[src/rtl/aftab_daru_multibeat.sv]
`default_nettype none
// ===========================================================================
// aftab_daru_multibeat: assembles 1/2/4-byte loads from MEM_BYTES-wide beats
// and sign/zero extends them; optional alignment check. Revision 1.0
// ===========================================================================
module aftab_daru_multibeat #(
  parameter int SIZE      = 32,
  parameter int MEM_BYTES = 1
) (
  input  logic                   clk,
  input  logic                   rst,
  input  logic                   startDARU,
  input  logic                   memReady,
  input  logic                   dataInstrBar,
  input  logic                   checkMisalignedDARU,
  input  logic                   signedLoad,
  input  logic [SIZE-1:0]        addrIn,
  input  logic [1:0]             nBytes,
  input  logic [8*MEM_BYTES-1:0] memData,
  output logic                   readMem,
  output logic [SIZE-1:0]        addrOut,
  output logic [SIZE-1:0]        dataOut,
  output logic                   completeDARU,
  output logic                   busy,
  output logic                   instrMisalignedFlag,
  output logic                   loadMisalignedFlag
);

  typedef enum logic [1:0] {
    IDLE = 2'd0,
    READ = 2'd1,
    DONE = 2'd2
  } state_t;

  state_t          state_q, state_d;
  logic [2:0]      beat_q, beat_d;
  logic [1:0]      nbytes_q, nbytes_d;
  logic            signed_q, signed_d;
  logic [SIZE-1:0] addr_q, addr_d;
  logic [SIZE-1:0] data_q, data_d;
  logic            iflag_q, iflag_d;
  logic            lflag_q, lflag_d;
  logic            misaligned;
  logic [2:0]      acc_bytes;
  logic            last_beat;

  assign misaligned = checkMisalignedDARU &
                      (((nBytes == 2'b01) & addrIn[0]) |
                       (nBytes[1] & (addrIn[1:0] != 2'b00)));

  always_comb begin
    acc_bytes = 3'd4;
    if (nbytes_q == 2'b00)      acc_bytes = 3'd1;
    else if (nbytes_q == 2'b01) acc_bytes = 3'd2;
  end

  assign last_beat = (int'(beat_q) == (int'(acc_bytes) - 1) / MEM_BYTES);

  always_comb begin
    state_d  = state_q;
    beat_d   = beat_q;
    nbytes_d = nbytes_q;
    signed_d = signed_q;
    addr_d   = addr_q;
    data_d   = data_q;
    iflag_d  = iflag_q;
    lflag_d  = lflag_q;
    case (state_q)
      IDLE: begin
        if (startDARU) begin
          nbytes_d = nBytes;
          signed_d = signedLoad;
          data_d   = '0;
          beat_d   = '0;
          iflag_d  = 1'b0;
          lflag_d  = 1'b0;
          if (misaligned) begin
            lflag_d = dataInstrBar;
            iflag_d = ~dataInstrBar;
            state_d = DONE;
          end else begin
            addr_d  = addrIn;
            state_d = READ;
          end
        end
      end
      READ: begin
        if (memReady) begin
          // Result byte b comes from beat b/MEM_BYTES, lane b%MEM_BYTES.
          for (int b = 0; b < 4; b++) begin
            if ((b * 8 + 8 <= SIZE) && (b < int'(acc_bytes)) &&
                (int'(beat_q) == b / MEM_BYTES)) begin
              data_d[b*8 +: 8] = memData[(b % MEM_BYTES)*8 +: 8];
            end
          end
          beat_d = beat_q + 3'd1;
          if (last_beat) begin
            if (acc_bytes == 3'd1)
              data_d[SIZE-1:8] = {(SIZE-8){signed_q & data_d[7]}};
            else if (acc_bytes == 3'd2)
              data_d[SIZE-1:16] = {(SIZE-16){signed_q & data_d[15]}};
            state_d = DONE;
          end else begin
            addr_d = addr_q + SIZE'(MEM_BYTES);
          end
        end
      end
      DONE:    state_d = IDLE;
      default: state_d = IDLE;
    endcase
  end

  always_ff @(posedge clk or negedge rst) begin
    if (!rst) begin
      state_q  <= IDLE;
      beat_q   <= '0;
      nbytes_q <= '0;
      signed_q <= 1'b0;
      addr_q   <= '0;
      data_q   <= '0;
      iflag_q  <= 1'b0;
      lflag_q  <= 1'b0;
    end else begin
      state_q  <= state_d;
      beat_q   <= beat_d;
      nbytes_q <= nbytes_d;
      signed_q <= signed_d;
      addr_q   <= addr_d;
      data_q   <= data_d;
      iflag_q  <= iflag_d;
      lflag_q  <= lflag_d;
    end
  end

  assign readMem             = (state_q == READ);
  assign busy                = (state_q != IDLE);
  assign completeDARU        = (state_q == DONE);
  assign addrOut             = addr_q;
  assign dataOut             = data_q;
  assign instrMisalignedFlag = iflag_q;
  assign loadMisalignedFlag  = lflag_q;

endmodule
`default_nettype wire

[config.mk]
export PLATFORM = asap7
export DESIGN_NAME = aftab_daru_multibeat
export DESIGN_NICKNAME = d
export VERILOG_FILES = /design/src/rtl/aftab_daru_multibeat.sv
export SDC_FILE = /design/constraint.sdc
export NUM_CORES = 1
export LEC_CHECK = 0
export ABC_AREA = 1
export BUFFER_PORTS_ARGS = -buffer_cell BUFx2_ASAP7_75t_R
export CAP_MARGIN = 20
export CORE_ASPECT_RATIO = 1.5
export CORE_UTILIZATION = 30
export CORNER = TC
export DETAILED_ROUTE_END_ITERATION = 12
export MAX_ROUTING_LAYER = M5
export PLACE_DENSITY = 0.62
export SYNTH_ARGS = -nofsm -noshare
export SYNTH_HDL_FRONTEND = slang
export SYNTH_SLANG_ARGS = --single-unit
[constraint.sdc]
# times in ps, capacitances in fF
create_clock -name clk -period 700 [get_ports clk]
set_input_delay 35 -clock clk [delete_from_list [all_inputs] [get_ports clk]]
set_output_delay 35 -clock clk [all_outputs]
set_load 2 [all_outputs]
Yosys cells after proc, flatten, opt, wreduce, memory -nomap -nowiden
Index checks and enable logic that the tools add are counted.
{"block": "op_classes", "reduce_logical": 15, "bitwise": 7, "addsub": 3, "eq_ne": 16, "n_lt_le_gt_ge": 4, "n_mux": 32}
{"op": "$mux W32", "count": 6}
{"op": "$pmux W32 S2", "count": 2}
{"op": "$mux W8", "count": 9}
{"op": "$add A32 B1 Y32 const B", "count": 1}
{"op": "$mux W16", "count": 2}
{"op": "$mux W24", "count": 1}
{"op": "$mux W3", "count": 4}
{"op": "$mux W2", "count": 4}
{"op": "$ne A2 B2 Y1 const B", "count": 4}
{"op": "$eq A2 B1 Y1 const B", "count": 3}
{"op": "$eq A3 B2 Y1 const B", "count": 2}
{"op": "$eq A3 B3 Y1 const B", "count": 2}
{"op": "$lt A1 B3 Y1 const A", "count": 2}
{"op": "$lt A2 B3 Y1 const A", "count": 2}
{"op": "$pmux W3 S2", "count": 1}
{"op": "$reduce_and A3 Y1", "count": 2}
{"op": "$reduce_bool A2 Y1", "count": 3}
{"op": "$and A1 B1 Y1", "count": 5}
{"op": "$reduce_and A5 Y1", "count": 1}
{"op": "$eq A4 B4 Y1", "count": 1}
{"op": "$logic_and A1 B1 Y1", "count": 4}
{"op": "$logic_not A2 Y1", "count": 2}
{"op": "$ne A2 B1 Y1 const B", "count": 2}
{"op": "$pmux W2 S2", "count": 1}
{"op": "10 further kinds", "count": 11}
{"block": "word_totals", "in_bits": 49, "reg_bits": 74, "out_inout_bits": 69, "word_cells": 86}

Longest topological paths before layout
Gate-level depths: netlist of run 1.
{"block": "depth", "depth_word": 14, "mapped_depth": 11, "depth_no_buf": 9}

Worst setup path after synthesis of run 1
Ideal clock, no wire load.
{"block": "synth_path", "path_type": "reg2reg", "startpoint": "reg beat_q[1]", "endpoint": "reg data_q[23] (netlist: dataOut[23])", "stages_incl_launch_ff": 9, "t_arrival_ps": 314.3, "slack_ps": 361.7, "synth_period_minus_slack_ps": 338.3, "setup_time_ps": 24.0, "t_required_ps": 676.0, "n_path_buf": 1, "cell_sequence": "DFFASRHQNx1 NAND2x2 INVx2 OAI21x1 AOI21x1 NAND2x1 BUFx2 NAND3x1 AOI21x1"}
{"block": "synth_between", "elab_chain_len": 11, "word_cells_on_any_way": 21, "cone_classes": "eq/ne: 3; mux: 12; bitwise: 2; reduce/logical: 4"}
{"item": "start: declaration", "line_no": "36", "source": "logic [2:0] beat_q, beat_d;"}
{"item": "start signal: assignment", "line_no": "125", "source": "beat_q <= beat_d;"}
{"item": "$eq A3 B2 Y1", "line_no": "92", "source": "(int'(beat_q) == b / MEM_BYTES)) begin"}
{"item": "$logic_and A1 B1 Y1", "line_no": "91", "source": "if ((b * 8 + 8 <= SIZE) && (b < int'(acc_bytes)) &&"}
{"item": "$mux W8", "line_no": "91"}
{"item": "$mux W8", "line_no": "88", "source": "if (memReady) begin"}
{"item": "$mux W8", "line_no": "68", "source": "case (state_q)"}
{"item": "$and A1 B1 Y1", "line_no": "101", "source": "data_d[SIZE-1:16] = {(SIZE-16){signed_q & data_d[15]}};"}
{"item": "$mux W16", "line_no": "100", "source": "else if (acc_bytes == 3'd2)"}
{"item": "$mux W16", "line_no": "98", "source": "if (acc_bytes == 3'd1)"}
{"item": "$mux W24 (*)", "line_no": "97", "source": "if (last_beat) begin"}
{"item": "$mux W32 (*)", "line_no": "88"}
{"item": "$pmux W32 S2 (*)", "line_no": "68"}
{"item": "end signal: assignment", "line_no": "129", "source": "data_q <= data_d;"}
{"item": "end: declaration", "line_no": "40", "source": "logic [SIZE-1:0] data_q, data_d;"}
Mark *: on every way between the ends. The rest lies on a longest branch, timed or not. The select of a mux whose other input is x is not followed.
A chain may end at the register's enable or synchronous reset.

Worst setup path in the final report of run 1
{"block": "layout_path", "startpoint": "reg state_q[1]", "endpoint": "reg addr_q[7] (netlist: addrOut[7])"}
{"block": "layout_between", "elab_chain_len": 3, "word_cells_on_any_way": 9, "cone_classes": "eq/ne: 5; mux: 1; reduce/logical: 3"}
{"item": "start: declaration", "line_no": "35", "source": "state_t state_q, state_d;"}
{"item": "start signal: assignment", "line_no": "124", "source": "state_q <= state_d;"}
{"item": "$eq A2 B1 Y1 or $logic_not A2 Y1 (tied branches)", "line_no": "68"}
{"item": "$ne A2 B2 Y1 (no source line) or $reduce_bool A2 Y1 (tied branches)"}
{"item": "$reduce_and A5 Y1 (no source line)"}
{"item": "end signal: assignment", "line_no": "128", "source": "addr_q <= addr_d;"}
{"item": "end: declaration", "line_no": "39", "source": "logic [SIZE-1:0] addr_q, addr_d;"}
Parallel ways exist; a longest one is shown, timed or not.

==> flow_summary.json, run 1 <==
{
  "antenna_left": 0,
  "drv_cap": 0,
  "fin_crit_ps": 541,
  "cpPeakStageDelay_ps": 119,
  "fmax_mhz": 1850,
  "cts_tree": "built",
  "path_buf_inv": 3,
  "layout_common_cells": "133 x BUFx2, 123 x NAND2x1, 95 x INVx1",
  "vias": 6353,
  "grt_pass1_vias": 6117,
  "synth_comb_area_leader": "simple AND/OR/NAND/NOR gates",
  "clockBufferDepth": 2,
  "numCtsBuffers": 9,
  "start_util_pct": 30.3,
  "hold_path_depth": 4,
  "antenna_cells": 0,
  "holdWs_ps": 4.31,
  "synth_simple_gate_area_share_pct": 34.3,
  "routed-wl-m3_mm": 1.16,
  "hold_class": "in -> reg",
  "multi_input_comb_area_um2": 51.0,
  "setup_tns_ps": 0,
  "clk_pin_slew_ps": 26,
  "final_common_cell": "BUFx2",
  "nFillCells": 1514,
  "final_nets": 925,
  "start_kind": "flop",
  "synth_top_area_cell": "DFFASRHQNx1",
  "clkLatencyLatePin_ps": 66,
  "grt_max_degree": 70,
  "finalWorstSetupSlack_ps": 159,
  "critPathSlowestCell": "DFFASRHQNx1",
  "synth_fa_ha_area_share_pct": 0,
  "cts-root-buf": "BUFx4",
  "cpMostUsedCell": "NAND2x1",
  "arrival_ps": 583,
  "synth_cell_types": 31,
  "cp_top_family": "simple AND/OR/NAND/NOR gates",
  "synth_top_area_share_pct": 32.7,
  "final_cells": 1032,
  "cp_data_required_time_ps": 742,
  "p_leak_uw": 0.0652,
  "wl_per_cell_um": 2.09,
  "cp-end-kind": "flop",
  "worstPathCellList": "AND2x2 -> NAND2x1 -> NAND2x1 -> INVx3 -> AOI21x1 -> BUFx3 -> NAND2x2 -> BUFx3 -> NAND2x1 -> OAI21x1",
  "post-place-ws_ps": 173,
  "htreeDepth": 3,
  "finalSetupViolCount": 0,
  "cp_max_fo": 46,
  "drt-m2-wl_um": 755,
  "dp.final_hpwl_mm": 1.70,
  "finClkSkew_ps": 5.22,
  "ys_ff_latch": 74,
  "slew_headroom_pct": 9.14,
  "seqCellArea_um2": 28.1,
  "critPathKind": "reg -> reg",
  "synth_seq_area_share_pct": 32.7,
  "cp.depth": 10,
  "top_level_ports": 118,
  "port_buffers": 117,
  "rows": 76,
  "cts.sinks": 74,
  "fp.dieArea_um2": 359,
  "dr.pass1.iters": 3,
  "die_y_um": 22.7,
  "areaGrowthSynthToFinish_pct": 20.1,
  "netlist_area_um2": 85.7,
  "p_per_area_nw_per_um2": 9220,
  "dpl.cell_count": 1003,
  "postRouteWirelength_mm": 2.16,
  "vias_per_cell": 6.16,
  "drv_slew": 0,
  "grt_util_all_layers_pct": 9.82,
  "tightest_slew_ps": 291,
  "rsz0062_at_grt": "false",
  "netlist_top_cells_area": "DFFASRHQNx1 33%, NAND2x1 13%, OAI21x1 9.9%",
  "first_iter_violations": 184,
  "gp_congestion": 0.650,
  "overflow": 0,
  "wl_m4_um": 146,
  "r2r_cells": 10,
  "hold_viol": 0,
  "synth_compound_area_share_pct": 23.1,
  "yosysWarnings": 1,
  "irDropWorstVdd_mv": 1.82,
  "core_area_um2": 283,
  "synthCells": 683,
  "status": "finished, final reports clean",
  "grt_pass1_wl_mm": 3.32,
  "drc_errors": 0,
  "layout-drive-gt1-share_pct": 24.2,
  "syn_avg_cell_area_um2": 0.126,
  "fp.dieW_um": 15.8,
  "postCtsSetupBuffers": 0,
  "synth_xor_area_share_pct": 2.06,
  "min_period_over_period_pct": 77.3
}
==> report_power, final <==
group	internal, µW	switching (µW)
clock network	43.1	45.1
registers	197	66.0
logic	221	378
total	461	489
==> cells in the mapped netlist <==
master / count
DFFASRHQNx1: 74
XOR2x2: 10
NOR2x2: 2
AO32x1: 7
AND2x2: 8
BUFx4f: 1
BUFx2: 25
NOR3x1: 8
AO31x2: 1
NAND2x1: 123
AOI211x1: 1
AOI21x1: 48
OA21x2: 20
INVx2: 4
OAI22x1: 2
OAI21x1: 73
INVx3: 1
BUFx3: 1
OR3x1: 1
BUFx6f: 1
OR2x2: 9
NAND2x2: 3
AO21x1: 23
AND3x1: 14
XNOR2x2: 1
INVx1: 96
NOR2x1: 83
AND2x4: 1
NAND3x1: 40
TIEHIx1: 1
AO22x1: 1
==> metal layers <==
| layer | track usage, % | share of wire [%] |
|---|---|---|
| M2 | 15.5 | 35 |
| M3 | 16.4 | 54 |
| M4 | 2.07 | 6.8 |
| M5 | 2.58 | 4.4 |
| M6 | - | 0 |
| M7 | - | 0 |
==> per-stage QoR <==
stage	utilization [%]	instance area [µm²]	power, µW
floorplan	-	88.9	753
global placement	35.5	100	867
detailed placement	35.5	100	871
CTS	36.4	103	959
global route	36.5	103	998
finish	36.5	103	950
==> flip-flops by register name, summed over array words and instances (netlist names) <==
register / flops
addrOut: 32
dataOut: 32
beat_q: 3
nbytes_q: 2
state_q: 2
instrMisalignedFlag: 1
loadMisalignedFlag: 1
signed_q: 1
==> kinds of logic after synthesis <==
family | Yosys count
simple gates | 292
compound gates | 176
buf+inv | 129
flops | 74
xor+xnor | 11
other cells | 1
==> worst register-to-register path, stage delays in order, from the launching register on <==
cell	delay (ps)
DFFASRHQNx1	119
AND2x2	54
NAND2x1	50
NAND2x1	28
INVx3	27
AOI21x1	14
BUFx3	53
NAND2x2	24
BUFx3	82
NAND2x1	54
OAI21x1	13
==> area by class of cell <==
cell class / count / area share [%]
Clock buffer: 14 / 1.60
Sequential cell: 74 / 27.2
Tap cell: 152 / 4.30
Timing Repair Buffer: 137 / 9.78
Tie cell: 74 / 3.14
Multi-Input combinational cell: 479 / 49.5
Clock inverter: 1 / 0.0708
Inverter: 101 / 4.39
==> timing repair <==
| action | in CTS | in global routing |
|---|---|---|
| hold buffers | 11 | 3 |
| endpoints found under the hold margin | 14 | 3 |
| gates resized for setup | 0 | 0 |
==> path summary, 6_finish.rpt <==
path,start,end,slack [ps]
max,state_q[1],addrOut[7],159
min,addrIn[9],addrOut[9],4
max reg2reg,state_q[1],addrOut[7],159
min reg2reg,dataOut[7],dataOut[7],66
max in group asynchronous,rst,dataOut[24],577
min in group asynchronous,rst,addrOut[7],10
Note: power is estimated with default switching activity, not from simulation.
==> inputs of run 2 (changes only) <==
clock period = 540 ps   (was 700 ps; I/O delays follow)
==> flow_summary.json, run 2 (synthesized netlist as in run 1, its figures left out) <==
{
  "htreeDepth": 3,
  "core_area_um2": 283,
  "areaGrowthSynthToFinish_pct": 21.8,
  "gp_congestion": 0.655,
  "arrival_ps": 500,
  "start_kind": "flop",
  "antenna_cells": 0,
  "cts.sinks": 74,
  "fin_crit_ps": 455,
  "p_per_area_nw_per_um2": 11800,
  "vias": 6519,
  "cpMostUsedCell": "AOI21x1",
  "cts_tree": "built",
  "final_common_cell": "BUFx2",
  "dp.final_hpwl_mm": 1.74,
  "overflow": 0,
  "start_util_pct": 30.3,
  "dr.pass1.iters": 4,
  "hold_class": "in -> async",
  "status": "finished, final reports clean",
  "worstPathCellList": "NOR2x2 -> NAND2x2 -> NAND2x1 -> INVx3 -> AOI21x1 -> BUFx3 -> INVx2 -> OAI21x1 -> AOI21x1",
  "setup_tns_ps": 0,
  "finalWorstSetupSlack_ps": 85.1,
  "final_nets": 945,
  "swShare_pct": 52.5,
  "layout-drive-gt1-share_pct": 26.0,
  "finClkSkew_ps": 4.78,
  "p_clk_share_pct": 8.8,
  "clk_pin_slew_ps": 28,
  "clkLatencyLatePin_ps": 66,
  "fp.dieArea_um2": 359,
  "layout_common_cells": "148 x BUFx2, 123 x NAND2x1, 95 x INVx1",
  "rsz0062_at_grt": "false",
  "grt_pass1_wl_mm": 3.36,
  "grt_max_degree": 48,
  "cp-end-kind": "flop",
  "cpPeakStageDelay_ps": 80,
  "cts-root-buf": "BUFx4",
  "postRouteWirelength_mm": 2.21,
  "hold_viol": 0,
  "min_period_over_period_pct": 84.2,
  "p_int_uw": 585,
  "post-place-ws_ps": 86.7,
  "vias_per_cell": 6.19,
  "seq_power_share_pct": 27.4,
  "p_leak_uw": 0.0667,
  "finish.utilization_pct": 37.0,
  "irDropWorstVdd_mv": 2.30,
  "nFillCells": 1495,
  "cp_data_required_time_ps": 585,
  "antenna_left": 0,
  "critPathKind": "reg -> reg",
  "combinationalPowerShare_pct": 63.8,
  "drc_errors": 0,
  "power.switching_uw": 645,
  "rows": 76,
  "dpl.cell_count": 1006,
  "cp_max_fo": 19,
  "top_level_ports": 118,
  "clockBufferDepth": 2,
  "drv_cap": 0,
  "ctsResizeCount": 0,
  "critPathSlowestCell": "DFFASRHQNx1",
  "postCtsSetupBuffers": 0,
  "finalSetupViolCount": 0,
  "grt_pass1_vias": 6268,
  "first_iter_violations": 119,
  "final_area_um2": 104,
  "wl_per_cell_um": 2.10,
  "port_buffers": 117,
  "slew_headroom_pct": 29.7,
  "grt_util_all_layers_pct": 9.93,
  "numCtsBuffers": 9,
  "fmax_mhz": 2200,
  "final_cells": 1053,
  "die_y_um": 22.7,
  "drv_slew": 0,
  "tightest_slew_ps": 225,
  "placed_area_um2": 101,
  "fp.dieW_um": 15.8
}
## run 2: changes by cell type in the layout (fill, tap and decap cells not counted), sizes merged
cell	change
INV	+5
BUF	+16
## run 2: cell type report
type	instances	area (µm²)	share of cell area (%)
Multi-Input combinational cell	479	51.0	48.8
Sequential cell	74	28.1	26.9
Timing Repair Buffer	157	11.6	11.1
Inverter	101	4.52	4.33
Tap cell	152	4.43	4.24
Tie cell	74	3.24	3.10
Clock buffer	10	1.12	1.07
Clock inverter	6	0.481	0.461
## run 2: critical path: cells and delay by family, from the launching register on
| family | cells | cell delay, ps |
|---|---|---|
| AOI/OAI and AO/OA | 3 | 113 |
| buffers and inverters | 3 | 103 |
| and+or+nand+nor | 3 | 125 |
| DFF | 1 | 80 |
## run 2: per-stage QoR
stage          total power [µW]  hold WS, ps
2_1_floorplan               977         5.84
3_3_place_gp               1130         58.6
3_5_place_dp               1130         59.6
4_1_cts                    1240        0.142
5_1_grt                    1290        0.666
6_report                   1230         2.78
## run 2: power by group through the flow
stage | Sequential [µW] | Combinational [µW] | Clock (µW)
6_report | 338 | 785 | 108
5_1_grt | 343 | 830 | 115
3_3_place_gp | 342 | 784 | 0
3_5_place_dp | 343 | 788 | 0
4_1_cts | 338 | 794 | 110
2_1_floorplan | 331 | 646 | 0
## run 2: final timing paths
check                           slack [ps]  depth (start not counted)     endpoint  startpoint
max in group asynchronous              399                          2  dataOut[12]         rst
worst min-delay path                     3                          1   addrOut[9]         rst
worst max-delay path                    85                          9  dataOut[22]  state_q[0]
min in group clk                         5                          4  addrOut[23]  addrIn[23]
worst max register to register          85                          9  dataOut[22]  state_q[0]
worst min register to register          64                          1   dataOut[7]  dataOut[7]
## run 2: timing repair
action | CTS | global route
endpoints found under the setup margin | 0 | 0
hold endpoints to repair | 28 | 2
hold buffers | 29 | 2
## run 2: per-layer routing
metal / up-vias / routed length (µm) / part of all wire (%) / GRT usage, %
M1: 2532 / - / - / -
M2: 3611 / 770 / 35 / 15.0
M3: 300 / 1230 / 56 / 17.7
M4: 76 / 149 / 6.7 / 2.02
M5: 0 / 63 / 2.8 / 1.92
M6: 0 / 0 / 0 / -
M7: - / 0 / 0 / -
==> inputs of run 3 (changes only) <==
ABC_AREA = 0   (was 1)
clock period = 450 ps   (was 540 ps; I/O delays follow)
==> flow_summary.json, run 3 <==
{
  "status": "finished, final reports clean",
  "hold_class": "in -> async",
  "irDropWorstVdd_mv": 3.23,
  "die_y_um": 21.7,
  "numCtsBuffers": 9,
  "cts.sinks": 74,
  "critPathKind": "reg -> out",
  "clk_pin_slew_ps": 25,
  "start_kind": "flop",
  "fp.dieW_um": 15.2,
  "dp.final_hpwl_mm": 1.58,
  "dr.pass1.iters": 4,
  "synth_simple_gate_area_share_pct": 21.9,
  "gp_congestion": 0.598,
  "ys_ff_latch": 74,
  "start_util_pct": 30.5,
  "fmax_mhz": 2580,
  "layout-drive-gt1-share_pct": 39.8,
  "top_level_ports": 118,
  "areaGrowthSynthToFinish_pct": 26.5,
  "overflow": 0,
  "syn_avg_cell_area_um2": 0.132,
  "grt_util_all_layers_pct": 10.8,
  "synth_cell_types": 35,
  "first_iter_violations": 241,
  "drv_slew": 0,
  "synth_top_area_share_pct": 36.0,
  "port_buffers": 117,
  "netlist_top_cells_area": "DFFASRHQNx1 36%, OA21x2 5.1%, INVx1 4.5%",
  "nFillCells": 1345,
  "min_period_over_period_pct": 86.2,
  "grt_pass1_vias": 6431,
  "synth_seq_area_share_pct": 36.0,
  "postCtsSetupBuffers": 0,
  "placed_area_um2": 91.2,
  "setup_tns_ps": 0,
  "final_common_cell": "BUFx2",
  "synth_top_area_cell": "DFFASRHQNx1",
  "clkLatencyLatePin_ps": 66,
  "cts-root-buf": "BUFx4",
  "startpoint": "state_q[0]",
  "netlist_area_um2": 77.9,
  "finish.utilization_pct": 38.6,
  "layout_common_cells": "186 x BUFx2, 80 x INVx1, 74 x DFFASRHQNx1, 74 x TIEHIx1, 40 x OR3x1",
  "final_area_um2": 98.5,
  "drc_errors": 0,
  "grt_pass1_wl_mm": 3.44,
  "core_area_um2": 255,
  "tightest_slew_ps": 154,
  "p_leak_uw": 0.0708,
  "clockBufferDepth": 2,
  "p_per_area_nw_per_um2": 13900,
  "antenna_cells": 0,
  "htreeDepth": 3,
  "synth_compound_area_share_pct": 32.2,
  "antenna_left": 0,
  "cp-end-kind": "output port",
  "cts_tree": "built",
  "fp.dieArea_um2": 329,
  "synth_comb_area_leader": "compound AO/OA/AOI/OAI gates",
  "yosysWarnings": 1,
  "cp_data_required_time_ps": 428,
  "rsz0062_at_grt": "false",
  "slew_headroom_pct": 52.0,
  "yosysMostFrequentCell": "INVx1",
  "vias": 6972,
  "cp_max_fo": 28,
  "rows": 72,
  "wl_per_cell_um": 2.32,
  "ys_async_sr_fraction_pct": 100,
  "postRouteWirelength_mm": 2.26,
  "drv_cap": 0,
  "synthFlopType": "DFFASRHQNx1",
  "synth_fa_ha_area_share_pct": 0,
  "vias_per_cell": 7.17,
  "arrival_ps": 366,
  "final_nets": 874,
  "finalSetupViolCount": 0,
  "fin_crit_ps": 388,
  "synthCells": 589,
  "ys_top_cells_by_count": "81 x INVx1, 74 x DFFASRHQNx1, 40 x OR3x1",
  "grt_max_degree": 75,
  "finClkSkew_ps": 5.02,
  "synth_xor_area_share_pct": 0.206,
  "hold_viol": 0,
  "r2r_start": "state_q[0]"
}
-- run 3: cell type report --
cell class / count / area, µm² / share of cell area (%)
multi-input cells: 384 / 42.3 / 42.9
flip-flops and latches: 74 / 28.1 / 28.5
repair buffers: 201 / 15.4 / 15.6
well taps: 144 / 4.20 / 4.26
inverters: 81 / 3.56 / 3.61
tie cells: 74 / 3.24 / 3.28
clock buffers: 14 / 1.72 / 1.75
clock inverters: 1 / 0.0729 / 0.0740
-- run 3: where the power goes --
part | total (µW) | switching [µW] | internal [µW]
Sequential | 356 | 89.2 | 266
Combinational | 871 | 488 | 384
Clock | 140 | 69.6 | 70.4
Total | 1370 | 646 | 721
-- run 3: per-layer routing --
metal / GRT usage [%] / wire, µm / vias up
M7: - / 0 / -
M6: - / 0 / 0
M5: 2.55 / 80 / 0
M4: 1.68 / 167 / 75
M3: 18.4 / 1240 / 450
M2: 17.3 / 777 / 3878
M1: - / - / 2569
-- run 3: worst paths after layout --
| path | to | slack, ps | depth (start not counted) |
|---|---|---|---|
| worst max-delay path | readMem | 62 | 5 |
| worst min-delay path | loadMisalignedFlag | 4 | 4 |
| worst max register to register | dataOut[24] | 66 | 7 |
| worst min register to register | addrOut[23] | 62 | 1 |
| max in group asynchronous | dataOut[26] | 338 | 6 |
| min in group clk | addrOut[21] | 4 | 3 |
-- run 3: kinds of logic (layout without fill, tap and decap cells) --
group / after synthesis / after routing
AOI/OAI and AO/OA: 204 / 204
xor gates and xnor gates: 1 / 1
buffers and inverters: 130 / 297
DFF: 74 / 74
other: 1 / 74
and+or+nand+nor: 179 / 179
-- run 3: critical path, cell delays in order (launching register included) --
cell,delay (ps)
DFFASRHQNx1,87
INVx1,49
NAND2x1,21
INVx2,58
BUFx6f,46
BUFx2,29
-- run 3: timing repair --
| item | CTS | global route |
|---|---|---|
| hold buffers | 61 | 7 |
| resized for setup | 0 | 0 |
| endpoints found under the hold margin | 51 | 22 |
-- run 3: stage by stage --
step	hold slack [ps]	total power [µW]	std cells	worst slack (ps)
4_1_cts	0.0806	1370	964	61.6
3_3_place_gp	47.6	1210	888	77.1
5_1_grt	0.0268	1420	973	44.3
6_report	3.63	1370	973	62.0
2_1_floorplan	1.34	1060	662	148
3_5_place_dp	47.5	1220	888	76.7
